**src/rtl/alu_arbiter_if.sv**
```systemverilog
// Bundle of requester, response and shared-ALU signals around alu_arbiter.
// The arbiter takes the slave view; the requesters and ALU side take the master view.
interface alu_arbiter_if #(
    parameter int DATA_WIDTH    = 64,
    parameter int CONTROL_WIDTH = 5
);
    logic                     req0_valid_i;
    logic                     req0_ready_o;
    logic [CONTROL_WIDTH-1:0] req0_op_i;
    logic [DATA_WIDTH-1:0]    req0_src_1_i;
    logic [DATA_WIDTH-1:0]    req0_src_2_i;
    logic                     req1_valid_i;
    logic                     req1_ready_o;
    logic [CONTROL_WIDTH-1:0] req1_op_i;
    logic [DATA_WIDTH-1:0]    req1_src_1_i;
    logic [DATA_WIDTH-1:0]    req1_src_2_i;

    logic                     rsp0_valid_o;
    logic                     rsp0_ready_i;
    logic [DATA_WIDTH-1:0]    rsp0_result_o;
    logic [2:0]               rsp0_flags_o;
    logic                     rsp1_valid_o;
    logic                     rsp1_ready_i;
    logic [DATA_WIDTH-1:0]    rsp1_result_o;
    logic [2:0]               rsp1_flags_o;

    logic [CONTROL_WIDTH-1:0] alu_control_o;
    logic [DATA_WIDTH-1:0]    alu_src_1_o;
    logic [DATA_WIDTH-1:0]    alu_src_2_o;
    logic [DATA_WIDTH-1:0]    alu_result_i;
    logic                     zero_flag_i;
    logic                     lt_flag_i;
    logic                     ltu_flag_i;

    modport slave (
        input  req0_valid_i, req0_op_i, req0_src_1_i, req0_src_2_i,
        input  req1_valid_i, req1_op_i, req1_src_1_i, req1_src_2_i,
        output req0_ready_o, req1_ready_o,
        output rsp0_valid_o, rsp0_result_o, rsp0_flags_o,
        output rsp1_valid_o, rsp1_result_o, rsp1_flags_o,
        input  rsp0_ready_i, rsp1_ready_i,
        output alu_control_o, alu_src_1_o, alu_src_2_o,
        input  alu_result_i, zero_flag_i, lt_flag_i, ltu_flag_i
    );

    modport master (
        output req0_valid_i, req0_op_i, req0_src_1_i, req0_src_2_i,
        output req1_valid_i, req1_op_i, req1_src_1_i, req1_src_2_i,
        input  req0_ready_o, req1_ready_o,
        input  rsp0_valid_o, rsp0_result_o, rsp0_flags_o,
        input  rsp1_valid_o, rsp1_result_o, rsp1_flags_o,
        output rsp0_ready_i, rsp1_ready_i,
        input  alu_control_o, alu_src_1_o, alu_src_2_o,
        output alu_result_i, zero_flag_i, lt_flag_i, ltu_flag_i
    );
endinterface

```
**src/rtl/alu_arbiter.sv**
```systemverilog
// Round-robin sharing of one combinational ALU between two requesters,
// each with a single-entry response buffer.
module alu_arbiter #(
    parameter int DATA_WIDTH    = 64,
    parameter int CONTROL_WIDTH = 5
) (
    input  logic         clk_i,
    input  logic         arst_i,
    alu_arbiter_if.slave bus
);
    localparam logic [CONTROL_WIDTH-1:0] OP_ADD = '0;

    logic                  ptr_q, ptr_d;
    logic                  rsp0_valid_q, rsp0_valid_d;
    logic                  rsp1_valid_q, rsp1_valid_d;
    logic [DATA_WIDTH-1:0] rsp0_result_q, rsp0_result_d;
    logic [DATA_WIDTH-1:0] rsp1_result_q, rsp1_result_d;
    logic [2:0]            rsp0_flags_q, rsp0_flags_d;
    logic [2:0]            rsp1_flags_q, rsp1_flags_d;

    logic       elig0, elig1, grant0, grant1;
    logic [2:0] alu_flags;

    assign alu_flags = {bus.zero_flag_i, bus.lt_flag_i, bus.ltu_flag_i};

    // A full buffer being drained this cycle frees the slot for a new result.
    assign elig0  = bus.req0_valid_i && (!rsp0_valid_q || bus.rsp0_ready_i);
    assign elig1  = bus.req1_valid_i && (!rsp1_valid_q || bus.rsp1_ready_i);
    assign grant0 = !arst_i && elig0 && (!elig1 || !ptr_q);
    assign grant1 = !arst_i && elig1 && (!elig0 ||  ptr_q);

    assign bus.req0_ready_o  = grant0;
    assign bus.req1_ready_o  = grant1;
    assign bus.rsp0_valid_o  = rsp0_valid_q;
    assign bus.rsp1_valid_o  = rsp1_valid_q;
    assign bus.rsp0_result_o = rsp0_result_q;
    assign bus.rsp1_result_o = rsp1_result_q;
    assign bus.rsp0_flags_o  = rsp0_flags_q;
    assign bus.rsp1_flags_o  = rsp1_flags_q;

    always_comb begin
        // NOTE: every signal gets a default before any branch, so no path
        // leaves one unassigned and no latch is inferred.
        bus.alu_control_o = OP_ADD;
        bus.alu_src_1_o   = '0;
        bus.alu_src_2_o   = '0;
        if (grant0) begin
            bus.alu_control_o = bus.req0_op_i;
            bus.alu_src_1_o   = bus.req0_src_1_i;
            bus.alu_src_2_o   = bus.req0_src_2_i;
        end else if (grant1) begin
            bus.alu_control_o = bus.req1_op_i;
            bus.alu_src_1_o   = bus.req1_src_1_i;
            bus.alu_src_2_o   = bus.req1_src_2_i;
        end
    end

    always_comb begin
        ptr_d         = ptr_q;
        rsp0_valid_d  = rsp0_valid_q;
        rsp1_valid_d  = rsp1_valid_q;
        rsp0_result_d = rsp0_result_q;
        rsp1_result_d = rsp1_result_q;
        rsp0_flags_d  = rsp0_flags_q;
        rsp1_flags_d  = rsp1_flags_q;

        if (grant0)      ptr_d = 1'b1;
        else if (grant1) ptr_d = 1'b0;

        // A write on the same edge as a pop wins, keeping the buffer full.
        if (grant0) begin
            rsp0_valid_d  = 1'b1;
            rsp0_result_d = bus.alu_result_i;
            rsp0_flags_d  = alu_flags;
        end else if (rsp0_valid_q && bus.rsp0_ready_i) begin
            rsp0_valid_d  = 1'b0;
        end

        if (grant1) begin
            rsp1_valid_d  = 1'b1;
            rsp1_result_d = bus.alu_result_i;
            rsp1_flags_d  = alu_flags;
        end else if (rsp1_valid_q && bus.rsp1_ready_i) begin
            rsp1_valid_d  = 1'b0;
        end
    end

    always_ff @(posedge clk_i or posedge arst_i) begin
        // NOTE: the result buffers are reset too, because their contents are
        // visible on the response outputs and must read zero out of reset.
        if (arst_i) begin
            ptr_q         <= 1'b0;
            rsp0_valid_q  <= 1'b0;
            rsp1_valid_q  <= 1'b0;
            rsp0_result_q <= '0;
            rsp1_result_q <= '0;
            rsp0_flags_q  <= '0;
            rsp1_flags_q  <= '0;
        end else begin
            // NOTE: non-blocking assignments so every register samples the
            // pre-edge values, independent of statement order.
            ptr_q         <= ptr_d;
            rsp0_valid_q  <= rsp0_valid_d;
            rsp1_valid_q  <= rsp1_valid_d;
            rsp0_result_q <= rsp0_result_d;
            rsp1_result_q <= rsp1_result_d;
            rsp0_flags_q  <= rsp0_flags_d;
            rsp1_flags_q  <= rsp1_flags_d;
        end
    end
endmodule

```
**src/flat_wrapper.sv**
```systemverilog
// flat-port wrapper written by rule: the top's interface ports become plain ports
module alu_arbiter_flat 
#(
    parameter int DATA_WIDTH    = 64,
    parameter int CONTROL_WIDTH = 5
)
  (clk_i, arst_i, bus_req0_valid_i, bus_req0_op_i, bus_req0_src_1_i, bus_req0_src_2_i, bus_req1_valid_i, bus_req1_op_i, bus_req1_src_1_i, bus_req1_src_2_i, bus_req0_ready_o, bus_req1_ready_o, bus_rsp0_valid_o, bus_rsp0_result_o, bus_rsp0_flags_o, bus_rsp1_valid_o, bus_rsp1_result_o, bus_rsp1_flags_o, bus_rsp0_ready_i, bus_rsp1_ready_i, bus_alu_control_o, bus_alu_src_1_o, bus_alu_src_2_o, bus_alu_result_i, bus_zero_flag_i, bus_lt_flag_i, bus_ltu_flag_i);
  alu_arbiter_if #(.DATA_WIDTH(DATA_WIDTH), .CONTROL_WIDTH(CONTROL_WIDTH)) bus_i ();
  input  logic clk_i;
  input  logic arst_i;
  input wire logic [$bits(bus_i.req0_valid_i)-1:0] bus_req0_valid_i;
  input wire logic [$bits(bus_i.req0_op_i)-1:0] bus_req0_op_i;
  input wire logic [$bits(bus_i.req0_src_1_i)-1:0] bus_req0_src_1_i;
  input wire logic [$bits(bus_i.req0_src_2_i)-1:0] bus_req0_src_2_i;
  input wire logic [$bits(bus_i.req1_valid_i)-1:0] bus_req1_valid_i;
  input wire logic [$bits(bus_i.req1_op_i)-1:0] bus_req1_op_i;
  input wire logic [$bits(bus_i.req1_src_1_i)-1:0] bus_req1_src_1_i;
  input wire logic [$bits(bus_i.req1_src_2_i)-1:0] bus_req1_src_2_i;
  output wire logic [$bits(bus_i.req0_ready_o)-1:0] bus_req0_ready_o;
  output wire logic [$bits(bus_i.req1_ready_o)-1:0] bus_req1_ready_o;
  output wire logic [$bits(bus_i.rsp0_valid_o)-1:0] bus_rsp0_valid_o;
  output wire logic [$bits(bus_i.rsp0_result_o)-1:0] bus_rsp0_result_o;
  output wire logic [$bits(bus_i.rsp0_flags_o)-1:0] bus_rsp0_flags_o;
  output wire logic [$bits(bus_i.rsp1_valid_o)-1:0] bus_rsp1_valid_o;
  output wire logic [$bits(bus_i.rsp1_result_o)-1:0] bus_rsp1_result_o;
  output wire logic [$bits(bus_i.rsp1_flags_o)-1:0] bus_rsp1_flags_o;
  input wire logic [$bits(bus_i.rsp0_ready_i)-1:0] bus_rsp0_ready_i;
  input wire logic [$bits(bus_i.rsp1_ready_i)-1:0] bus_rsp1_ready_i;
  output wire logic [$bits(bus_i.alu_control_o)-1:0] bus_alu_control_o;
  output wire logic [$bits(bus_i.alu_src_1_o)-1:0] bus_alu_src_1_o;
  output wire logic [$bits(bus_i.alu_src_2_o)-1:0] bus_alu_src_2_o;
  input wire logic [$bits(bus_i.alu_result_i)-1:0] bus_alu_result_i;
  input wire logic [$bits(bus_i.zero_flag_i)-1:0] bus_zero_flag_i;
  input wire logic [$bits(bus_i.lt_flag_i)-1:0] bus_lt_flag_i;
  input wire logic [$bits(bus_i.ltu_flag_i)-1:0] bus_ltu_flag_i;
  assign bus_i.req0_valid_i = bus_req0_valid_i;
  assign bus_i.req0_op_i = bus_req0_op_i;
  assign bus_i.req0_src_1_i = bus_req0_src_1_i;
  assign bus_i.req0_src_2_i = bus_req0_src_2_i;
  assign bus_i.req1_valid_i = bus_req1_valid_i;
  assign bus_i.req1_op_i = bus_req1_op_i;
  assign bus_i.req1_src_1_i = bus_req1_src_1_i;
  assign bus_i.req1_src_2_i = bus_req1_src_2_i;
  assign bus_req0_ready_o = bus_i.req0_ready_o;
  assign bus_req1_ready_o = bus_i.req1_ready_o;
  assign bus_rsp0_valid_o = bus_i.rsp0_valid_o;
  assign bus_rsp0_result_o = bus_i.rsp0_result_o;
  assign bus_rsp0_flags_o = bus_i.rsp0_flags_o;
  assign bus_rsp1_valid_o = bus_i.rsp1_valid_o;
  assign bus_rsp1_result_o = bus_i.rsp1_result_o;
  assign bus_rsp1_flags_o = bus_i.rsp1_flags_o;
  assign bus_i.rsp0_ready_i = bus_rsp0_ready_i;
  assign bus_i.rsp1_ready_i = bus_rsp1_ready_i;
  assign bus_alu_control_o = bus_i.alu_control_o;
  assign bus_alu_src_1_o = bus_i.alu_src_1_o;
  assign bus_alu_src_2_o = bus_i.alu_src_2_o;
  assign bus_i.alu_result_i = bus_alu_result_i;
  assign bus_i.zero_flag_i = bus_zero_flag_i;
  assign bus_i.lt_flag_i = bus_lt_flag_i;
  assign bus_i.ltu_flag_i = bus_ltu_flag_i;
  alu_arbiter #(.DATA_WIDTH(DATA_WIDTH), .CONTROL_WIDTH(CONTROL_WIDTH)) u_core (.clk_i(clk_i), .arst_i(arst_i), .bus(bus_i));
endmodule
```
**config.mk**
```make
export PLATFORM = ihp-sg13g2
export DESIGN_NAME = alu_arbiter_flat
export DESIGN_NICKNAME = d
export VERILOG_FILES = /design/src/rtl/alu_arbiter_if.sv /design/src/rtl/alu_arbiter.sv /design/src/flat_wrapper.sv
export SDC_FILE = /design/constraint.sdc
export NUM_CORES = 1
export LEC_CHECK = 0
export BUFFER_PORTS_ARGS = -buffer_cell sg13g2_buf_4
export CAP_MARGIN = 40
export CORE_ASPECT_RATIO = 0.9
export CORE_UTILIZATION = 42
export DETAILED_ROUTE_END_ITERATION = 12
export PLACE_DENSITY = 0.88
export SYNTH_ARGS = -nofsm -noshare
export SYNTH_HDL_FRONTEND = slang
export SYNTH_SLANG_ARGS = --single-unit
```
**constraint.sdc**
```tcl
create_clock -name clk_i -period 2.2 [get_ports clk_i]
set_input_delay 0.22 -clock clk_i [delete_from_list [all_inputs] [get_ports clk_i]]
set_output_delay 0.22 -clock clk_i [all_outputs]
set_load 0.02 [all_outputs]
```
==> impl_metrics.json, run 1 <==
{
  "status": "finished with violations",
  "violations": "fanout limit",
  "core_area_mm2": 0.0299,
  "synth.largest_area_cell": "dfrbpq_1",
  "fin_tns_setup_ps": 0,
  "worst_slew_pin_slew_ps": 286,
  "grt_pass1_wl_um": 81400,
  "slowest_delay_ps": 220,
  "slew_headroom_pct": 88.6,
  "worst-endpoint-required_ps": 1980,
  "clock_skew_ps": 12.4,
  "crit_chain": "nand2b_2, a221oi_1, buf_8, buf_1, buf_1, buf_1, a22oi_1, nor2_1, buf_4",
  "crit_path_frequent_cell": "buf_1",
  "routed-wl-metal4_um": 3410,
  "hold_viol_final": 0,
  "overflow": 0,
  "antenna_found_initial": 0,
  "cts_tree": "built",
  "drcViolationCount": 0,
  "crit_arrival_ps": 1800,
  "synth_area_per_cell_um2": 20.7,
  "finalNonFillerCells": 1345,
  "ys_warn_count": 1,
  "rsz0062_at_grt": "false",
  "clockRootBuffer": "buf_8",
  "cts_setup_buffers": 0,
  "start_util_pct": 43.0,
  "drv_fanout": 1,
  "viasPerCell": 6.24,
  "startpoint_type": "flop",
  "ys_types": 18,
  "wl_metal2_um": 30000,
  "critPathKind": "reg2out",
  "min_period_over_period_pct": 92.0,
  "cts.sinks": 137,
  "synthCells": 621,
  "antenna_left": 0,
  "nFillCells": 1063,
  "grt_pass1_vias": 8464,
  "diodes": 0,
  "fin_crit_ps": 2020,
  "stdcell_area_mm2": 0.0231,
  "synth_fp_nets": 960,
  "vias": 8399,
  "placed_area_mm2": 0.0215,
  "dr.pass1.iters": 5,
  "dpl.hpwl_um": 47400,
  "gr-usage-all-layers_pct": 17.5,
  "cts_buffers": 49,
  "p_leak_nw": 727,
  "yosysSeqAreaShare_pct": 52.2,
  "port_buffers": 609,
  "grt_max_degree": 17,
  "peakVddDrop_mv": 6.99,
  "dp.cells": 1287,
  "synth_top_area_share_pct": 52.2,
  "drive_above_1_share_pct": 49.9,
  "endpoint_kind": "output port",
  "fmax_ghz": 0.494,
  "gp_congestion": 0.707,
  "ys_ff_latch": 137,
  "final_nets": 1677,
  "max_cap_viol_count": 0,
  "multi_input_area_mm2": 0.00501,
  "drv_slew": 0,
  "dieArea_mm2": 0.0441,
  "clkLatencyLatePin_ps": 380,
  "pwr_density_cell_mw_per_mm2": 464,
  "seq_area_mm2": 0.00671,
  "die_h_um": 201,
  "clock_path_buffers": 3,
  "holdCritPathClass": "in2reg",
  "synth.area.top_cells": "dfrbpq_1 (52%), mux2_1 (19%), a22oi_1 (11%), nor2_1 (7.6%), buf_16 (2.8%)",
  "synth-main-ff-cell": "dfrbpq_1",
  "die_w_um": 219,
  "postCtsResizedCells": 0,
  "wl_per_cell_um": 44.6,
  "holdWs_ps": 40.5,
  "finalSetupViolCount": 0,
  "h-tree-depth": 5,
  "ys_top_cells_by_count": "dfrbpq_1 (137), mux2_1 (134), nor2_1 (134), a22oi_1 (133), buf_4 (20)",
  "routed_wl_um": 60000,
  "synth_area_mm2": 0.0129,
  "n_tap_cell": 0,
  "first_iter_violations": 619,
  "synth.most_common_cell": "dfrbpq_1",
  "clk_pin_slew_worst_paths_ps": 20,
  "areaGrowthSynthToFinish_pct": 79.2,
  "row_count": 43,
  "route.metal3.wl_um": 26300,
  "ioPinCount": 610,
  "hold_buffers": 0,
  "path_max_fanout": 8,
  "critPathSlowestCell": "a221oi_1"
}
==> routing by layer <==
metal	global-route usage, %	share of wire, %	up-vias
Metal1	-	-	3819
Metal2	44.0	50	4145
Metal3	26.8	44	426
Metal4	1.20	5.7	9
Metal5	0.142	0.28	-
==> metrics by stage <==
stage | power, mW | setup WS (ps) | utilization, %
2_1_floorplan | 5.78 | 467 | -
3_3_place_gp | 7.31 | 561 | 72.0
3_5_place_dp | 7.40 | 488 | 72.0
4_1_cts | 10.6 | 202 | 77.2
5_1_grt | 11.0 | 55.7 | 77.2
6_report | 10.7 | 176 | 77.2
==> cell type report <==
class	count	area share, %
inverter	7	0.189
clock buffer	49	6.52
clock inverter	9	0.212
multi-input combinational	416	21.7
sequential	137	29.1
timing repair buffer	727	42.2
==> worst paths after layout <==
kind / slack (ps) / startpoint / depth (start not counted) / endpoint
min: 40 / bus_alu_result_i[63] / 2 / u_core.bus.rsp0_result_o[63]
max reg2reg: 750 / u_core.bus.rsp1_valid_o / 6 / u_core.bus.rsp1_result_o[35]
min reg2reg: 310 / u_core.ptr_q / 1 / u_core.ptr_q
min in group asynchronous: 60 / arst_i / 2 / u_core.bus.rsp1_result_o[0]
max in group asynchronous: 960 / arst_i / 7 / u_core.bus.rsp1_result_o[19]
max: 180 / u_core.bus.rsp1_valid_o / 9 / bus_alu_src_2_o[4]
==> cell usage in the layout, fill, tap and decap left out, types with 2 or more instances in the layout <==
cell,synthesis,final
buf_2,7,6
buf_4,20,609
a221oi_1,2,2
dfrbpq_1,137,137
buf_16,8,16
nand2_1,6,6
buf_8,12,35
mux2_1,134,134
nor2_1,134,134
a22oi_1,133,133
buf_1,14,110
and3_2,2,2
nand2b_2,2,2
inv_1,6,15
==> sequential cells by signal, summed over array words and instances, names as in the netlist <==
register / cells
u_core.bus.rsp0_valid_o: 1
u_core.bus.rsp0_result_o: 64
u_core.ptr_q: 1
u_core.bus.rsp1_result_o: 64
u_core.bus.rsp1_valid_o: 1
u_core.bus.rsp0_flags_o: 3
u_core.bus.rsp1_flags_o: 3
==> logic make-up after synthesis <==
logic type,after synthesis,share of synthesized area (%)
compound gates,136,11.5
buf+inv,68,8.90
flops,137,52.2
mux,134,18.9
simple gates,146,8.47
==> worst max-delay path, delay by kind of cell, from the launching register on <==
kind | cells | cell delay, ps
and+or+nand+nor | 2 | 180
buffers and inverters | 5 | 710
AOI/OAI and AO/OA | 2 | 350
DFF | 1 | 210
==> where the power goes <==
| group | total [mW] | switching [mW] | internal, mW |
|---|---|---|---|
| Sequential | 4.53 | 0.323 | 4.21 |
| Combinational | 3.00 | 1.42 | 1.58 |
| Clock | 3.16 | 0.990 | 2.17 |
| Total | 10.7 | 2.74 | 7.95 |
No activity file was read; power rests on OpenSTA's default activity.
==> run 2, diff against run 1 <==
BUFFER_PORTS_ARGS = default   (was -buffer_cell sg13g2_buf_4)
CORE_AREA = 18 18 192 195   (was default)
CORE_ASPECT_RATIO = default   (was 0.9)
CORE_UTILIZATION = default   (was 42)
DIE_AREA = 0 0 210 213   (was default)
DONT_BUFFER_PORTS = 1   (was default)
GPL_TIMING_DRIVEN = 0   (was default)
PLACE_DENSITY = 0.65   (was 0.88)
TNS_END_PERCENT = 1   (was default)
==> run 2 against run 1 <==
Net effect:
- the run still ends with fanout limit unresolved
- non-clock buffer count decreased by 512
- register-to-register slack got worse by 110 ps
- clock power down 2%
- largest power group unchanged
- clock skew down 4.3 ps
- sequential share of layout area rose by 12 points
==> impl_metrics.json, run 2 (synthesis results as in run 1) <==
{
  "clk_pin_slew_worst_paths_ps": 30,
  "most-common-layout-cells": "dfrbpq_1 (135), mux2_1 (134), a22oi_1 (133)",
  "p_sw_mw": 2.37,
  "cts.sinks": 137,
  "core_area_mm2": 0.0302,
  "port_buffers": 0,
  "p_seq_share_pct": 52.8,
  "gr-usage-all-layers_pct": 13.4,
  "grt_max_degree": 17,
  "endpoint_kind": "output port",
  "grt_pass1_vias": 6301,
  "drcViolationCount": 0,
  "cts_tree": "built",
  "routed_wl_um": 47700,
  "dpl.hpwl_um": 39100,
  "fin_crit_ps": 2060,
  "grt-busiest-layer": "Metal2",
  "n_tap_cell": 0,
  "hold_viol_final": 0,
  "slew_headroom_pct": 86.3,
  "worst-endpoint-required_ps": 1980,
  "global_route.usage.metal4_pct": 3.00,
  "totalPowerFinal_mw": 9.46,
  "routed-wl-metal4_um": 4690,
  "clkLatencyLatePin_ps": 360,
  "p_leak_nw": 1040,
  "viasPerCell": 7.77,
  "p_int_mw": 7.09,
  "row_count": 46,
  "cts_buffers": 49,
  "areaGrowthSynthToFinish_pct": 26.9,
  "use_metal2_pct": 31.0,
  "pwr_density_cell_mw_per_mm2": 579,
  "fin_tns_setup_ps": 0,
  "critPathKind": "in2out",
  "wl_metal2_um": 21700,
  "finalSetupViolCount": 0,
  "status": "finished with violations",
  "clock_power_share_pct": 32.6,
  "layout_commonest_cell": "dfrbpq_1",
  "startpoint_type": "input port",
  "dr.pass1.iters": 4,
  "antenna_found_initial": 1,
  "drv_fanout": 1,
  "p_sw_share_pct": 25.0,
  "violations": "fanout limit",
  "finalNonFillerCells": 834,
  "start_util_pct": 42.6,
  "gp_congestion": 0.833,
  "holdCritPathClass": "in2reg",
  "peakVddDrop_mv": 4.28,
  "rsz0062_at_grt": "false",
  "clock_path_buffers": 3,
  "vias": 6484,
  "dp_slack_ps": -172,
  "wl_per_cell_um": 57.2,
  "min_period_over_period_pct": 93.7,
  "worst_slack_ps": 138,
  "clock_skew_ps": 8.11,
  "metal3_usage_pct": 20.7,
  "worst_slew_pin_slew_ps": 344,
  "dieArea_mm2": 0.0447,
  "final_nets": 1165,
  "max_cap_viol_count": 0,
  "fmax_ghz": 0.485,
  "route.metal3.wl_um": 21000,
  "overflow": 0,
  "die_w_um": 210,
  "h-tree-depth": 5,
  "grt_pass1_wl_um": 63400,
  "clockRootBuffer": "buf_8",
  "crit_arrival_ps": 1840,
  "drive_above_1_share_pct": 17.4,
  "comb_power_share_pct": 14.6,
  "first_iter_violations": 523,
  "antenna_left": 0,
  "ioPinCount": 610,
  "path_max_fanout": 8,
  "die_h_um": 213,
  "dp.cells": 675,
  "drv_slew": 0
}
## run 2: area by class of cell
| type | count | area (um2) |
|---|---|---|
| Inverter | 7 | 45.4 |
| Sequential cell | 137 | 6720 |
| Antenna cell | 1 | 5.44 |
| Buffer | 61 | 1100 |
| Fill cell | 1463 | 13900 |
| Clock inverter | 9 | 49.0 |
| Multi-Input combinational cell | 416 | 5130 |
| Timing Repair Buffer | 154 | 1770 |
| Clock buffer | 49 | 1500 |
## run 2: power groups by stage
stage | Sequential, mW | Combinational [mW] | Clock [mW]
2_1_floorplan | 4.79 | 0.990 | 0
3_3_place_gp | 5.00 | 1.13 | 0
3_5_place_dp | 5.01 | 1.21 | 0
4_1_cts | 4.99 | 1.31 | 3.08
5_1_grt | 5.04 | 1.46 | 3.22
6_report | 5.00 | 1.38 | 3.09
## run 2: critical path: stages
cell,delay (ps)
dlygate4sd3_1,370
nand2b_2,130
a221oi_1,160
buf_4,170
buf_16,80
buf_8,110
buf_16,90
buf_1,160
a22oi_1,180
nor2_2,160
## run 2: through the flow
stage               utilization, %  hold WS (ps)  instance area [um2]
finish                        54.0          19.2                16300
detailed placement            43.9           310                13300
global placement              42.6           291                12900
floorplan                        -           272                12900
CTS                           52.9          1.19                16000
global route                  54.0          5.25                16300
## run 2: worst paths after layout
kind | endpoint | slack (ps) | cells after the start | from
max in group asynchronous | u_core.bus.rsp1_result_o[23] | 1220 | 6 | arst_i
worst max-delay path | bus_alu_src_2_o[21] | 140 | 10 | bus_rsp1_ready_i
min in group asynchronous | u_core.bus.rsp0_result_o[1] | 420 | 4 | arst_i
worst min-delay path | u_core.bus.rsp0_result_o[63] | 20 | 1 | bus_alu_result_i[63]
worst max register to register | u_core.bus.rsp0_result_o[34] | 640 | 9 | u_core.bus.rsp0_valid_o
worst min register to register | u_core.ptr_q | 320 | 1 | u_core.ptr_q
## run 2: what timing repair did
action	4_1_cts	5_1_grt
setup buffers	0	4
endpoints found under the hold margin	132	1
gates resized for setup	21	26
hold buffers	68	1
endpoints found under the setup margin	73	60
pin swaps	0	2
## run 2: routing by layer
metal,vias up,share of wire (%)
Metal1,2798,-
Metal2,3219,45
Metal3,430,44
Metal4,37,9.8
Metal5,-,0.78
==> run 3, diff against run 2 <==
SETUP_SLACK_MARGIN = 0.4   (was default)
==> run 3 against run 2 <==
Net effect:
- the run still ends with fanout limit unresolved
- clock skew shrank 0.75 ps
- count of clock-buffer cells in the layout is the same
- non-clock buffer count grew 15
- setup slack gained 220 ps
- sequential power is essentially flat
==> impl_metrics.json, run 3 (synthesis results as in run 1) <==
{
  "dpl.hpwl_um": 39100,
  "cts.sinks": 137,
  "fin_util_pct": 56.2,
  "die_h_um": 213,
  "dr.pass1.iters": 5,
  "clk_pin_slew_worst_paths_ps": 30,
  "critPathKind": "reg2out",
  "cts_buffers": 49,
  "slew_headroom_pct": 86.2,
  "first_iter_violations": 525,
  "hold_viol_final": 0,
  "dp_slack_ps": -172,
  "areaGrowthSynthToFinish_pct": 32.1,
  "start_util_pct": 42.6,
  "layout_commonest_cell": "dfrbpq_1",
  "drcViolationCount": 0,
  "ioPinCount": 610,
  "crit_path_frequent_cell": "buf_4",
  "cts_tree": "built",
  "finalSetupViolCount": 0,
  "gp_congestion": 0.833,
  "endpoint_kind": "output port",
  "drv_slew": 0,
  "violations": "fanout limit",
  "die_w_um": 210,
  "clock_skew_ps": 7.36,
  "path_max_fanout": 8,
  "slowest_delay_ps": 230,
  "hp-start": "bus_alu_result_i[63]",
  "clock_path_buffers": 3,
  "viasPerCell": 7.73,
  "holdPathEnd": "u_core.bus.rsp0_result_o[63]",
  "gr-usage-all-layers_pct": 13.5,
  "nFillCells": 1409,
  "routed_wl_um": 48800,
  "pwr_density_cell_mw_per_mm2": 564,
  "clkLatencyLatePin_ps": 370,
  "startpoint_type": "flop",
  "status": "finished with violations",
  "antenna_found_initial": 1,
  "drive_above_1_share_pct": 28.7,
  "worst_slew_pin_slew_ps": 346,
  "grt_max_degree": 17,
  "critPathTopFamily": "buffers and inverters",
  "min_period_over_period_pct": 83.9,
  "grt_pass1_wl_um": 63900,
  "clockRootBuffer": "buf_8",
  "min_path_cells": 1,
  "crit_arrival_ps": 1630,
  "reg2reg_depth": 11,
  "row_count": 46,
  "fin_crit_ps": 1850,
  "vias": 6561,
  "most-common-layout-cells": "dfrbpq_1 (135), mux2_1 (134), a22oi_1 (133)",
  "dieArea_mm2": 0.0447,
  "n_tap_cell": 0,
  "worst-endpoint-required_ps": 1980,
  "max_cap_viol_count": 0,
  "reg2reg_slack_ps": 810,
  "antenna_left": 0,
  "critPathSlowestCell": "dfrbpq_2",
  "crit_buf_inv": 4,
  "drv_fanout": 1,
  "holdCritPathClass": "in2reg",
  "overflow": 0,
  "p_leak_nw": 1020,
  "wl_per_cell_um": 57.4,
  "final_nets": 1180,
  "grt_pass1_vias": 6372,
  "core_area_mm2": 0.0302,
  "r2r_end": "u_core.bus.rsp1_result_o[1]",
  "fmax_ghz": 0.542,
  "rsz0062_at_grt": "true",
  "worst_slack_ps": 353,
  "h-tree-depth": 5,
  "crit_chain": "nand2b_2, a221oi_1, buf_4, buf_4, buf_4, buf_2, a22oi_1, nor2_2",
  "port_buffers": 0,
  "peakVddDrop_mv": 4.28,
  "r2r_start": "u_core.bus.rsp0_valid_o"
}
-- run 3: changes by cell type in the layout (fill, tap and decap cells not counted) --
cell           before  now
nor2_1             99   28
buf_16             24   27
buf_8              46   50
buf_1              93   83
buf_2              11   14
dlygate4sd3_1      69   68
inv_1              14   13
nor2_2             35  106
inv_2               1    2
buf_4              21   37
-- run 3: worst max-delay path by stage --
stage,start,to,cells after the start
after floorplan,arst_i,bus_req1_ready_o,8
after global placement,arst_i,bus_req0_ready_o,8
after detailed placement,arst_i,bus_req1_ready_o,13
after CTS,u_core.bus.rsp1_valid_o,bus_alu_src_2_o[37],9
after global routing,u_core.bus.rsp1_valid_o,bus_alu_src_1_o[25],8
final,u_core.bus.rsp1_valid_o,bus_alu_src_1_o[25],8
-- run 3: cell type report --
cell class | count | area, um2 | share of cell area, %
flip-flops and latches | 137 | 6720 | 39.5
clock inverters | 9 | 49.0 | 0.288
plain buffers | 61 | 1110 | 6.51
multi-input cells | 416 | 5390 | 31.7
clock buffers | 49 | 1500 | 8.85
diodes | 1 | 5.44 | 0.0320
repair buffers | 169 | 2170 | 12.8
inverters | 7 | 47.2 | 0.278
-- run 3: layer usage --
metal,track usage [%],up-vias,part of all wire [%],routed length (um)
Metal1,-,2832,-,-
Metal2,31.3,3306,46,22700
Metal3,20.8,406,44,21500
Metal4,3.09,17,9.0,4380
Metal5,0.278,-,0.57,280
-- run 3: what timing repair did --
item,in CTS,in global routing
pin swaps,7,23
gates resized for setup,65,113
setup buffers,14,6
endpoints found under the setup margin,104,133
endpoints found under the hold margin,131,1
hold buffers,67,1
-- run 3: through the flow --
step,TNS (ps),area (um2),hold WS [ps],power (mW),std cells
detailed placement,-1310,13300,310,6.22,675
global route,0,17000,5.25,9.85,849
floorplan,0,12900,272,5.78,621
global placement,0,12900,291,6.13,621
CTS,0,16200,1.19,9.42,814
finish,0,17000,15.3,9.59,849
-- run 3: power by group --
part / internal [mW] / switching, mW
Clock: 2.16 / 0.927
Combinational: 0.795 / 0.708
Sequential: 4.22 / 0.776
-- run 3: worst reg2reg max path, delay by kind of cell (launching register included) --
family	cells	stage delay, ps
muxes	1	180
buffers and inverters	7	710
and+or+nand+nor	3	150
DFF	1	220
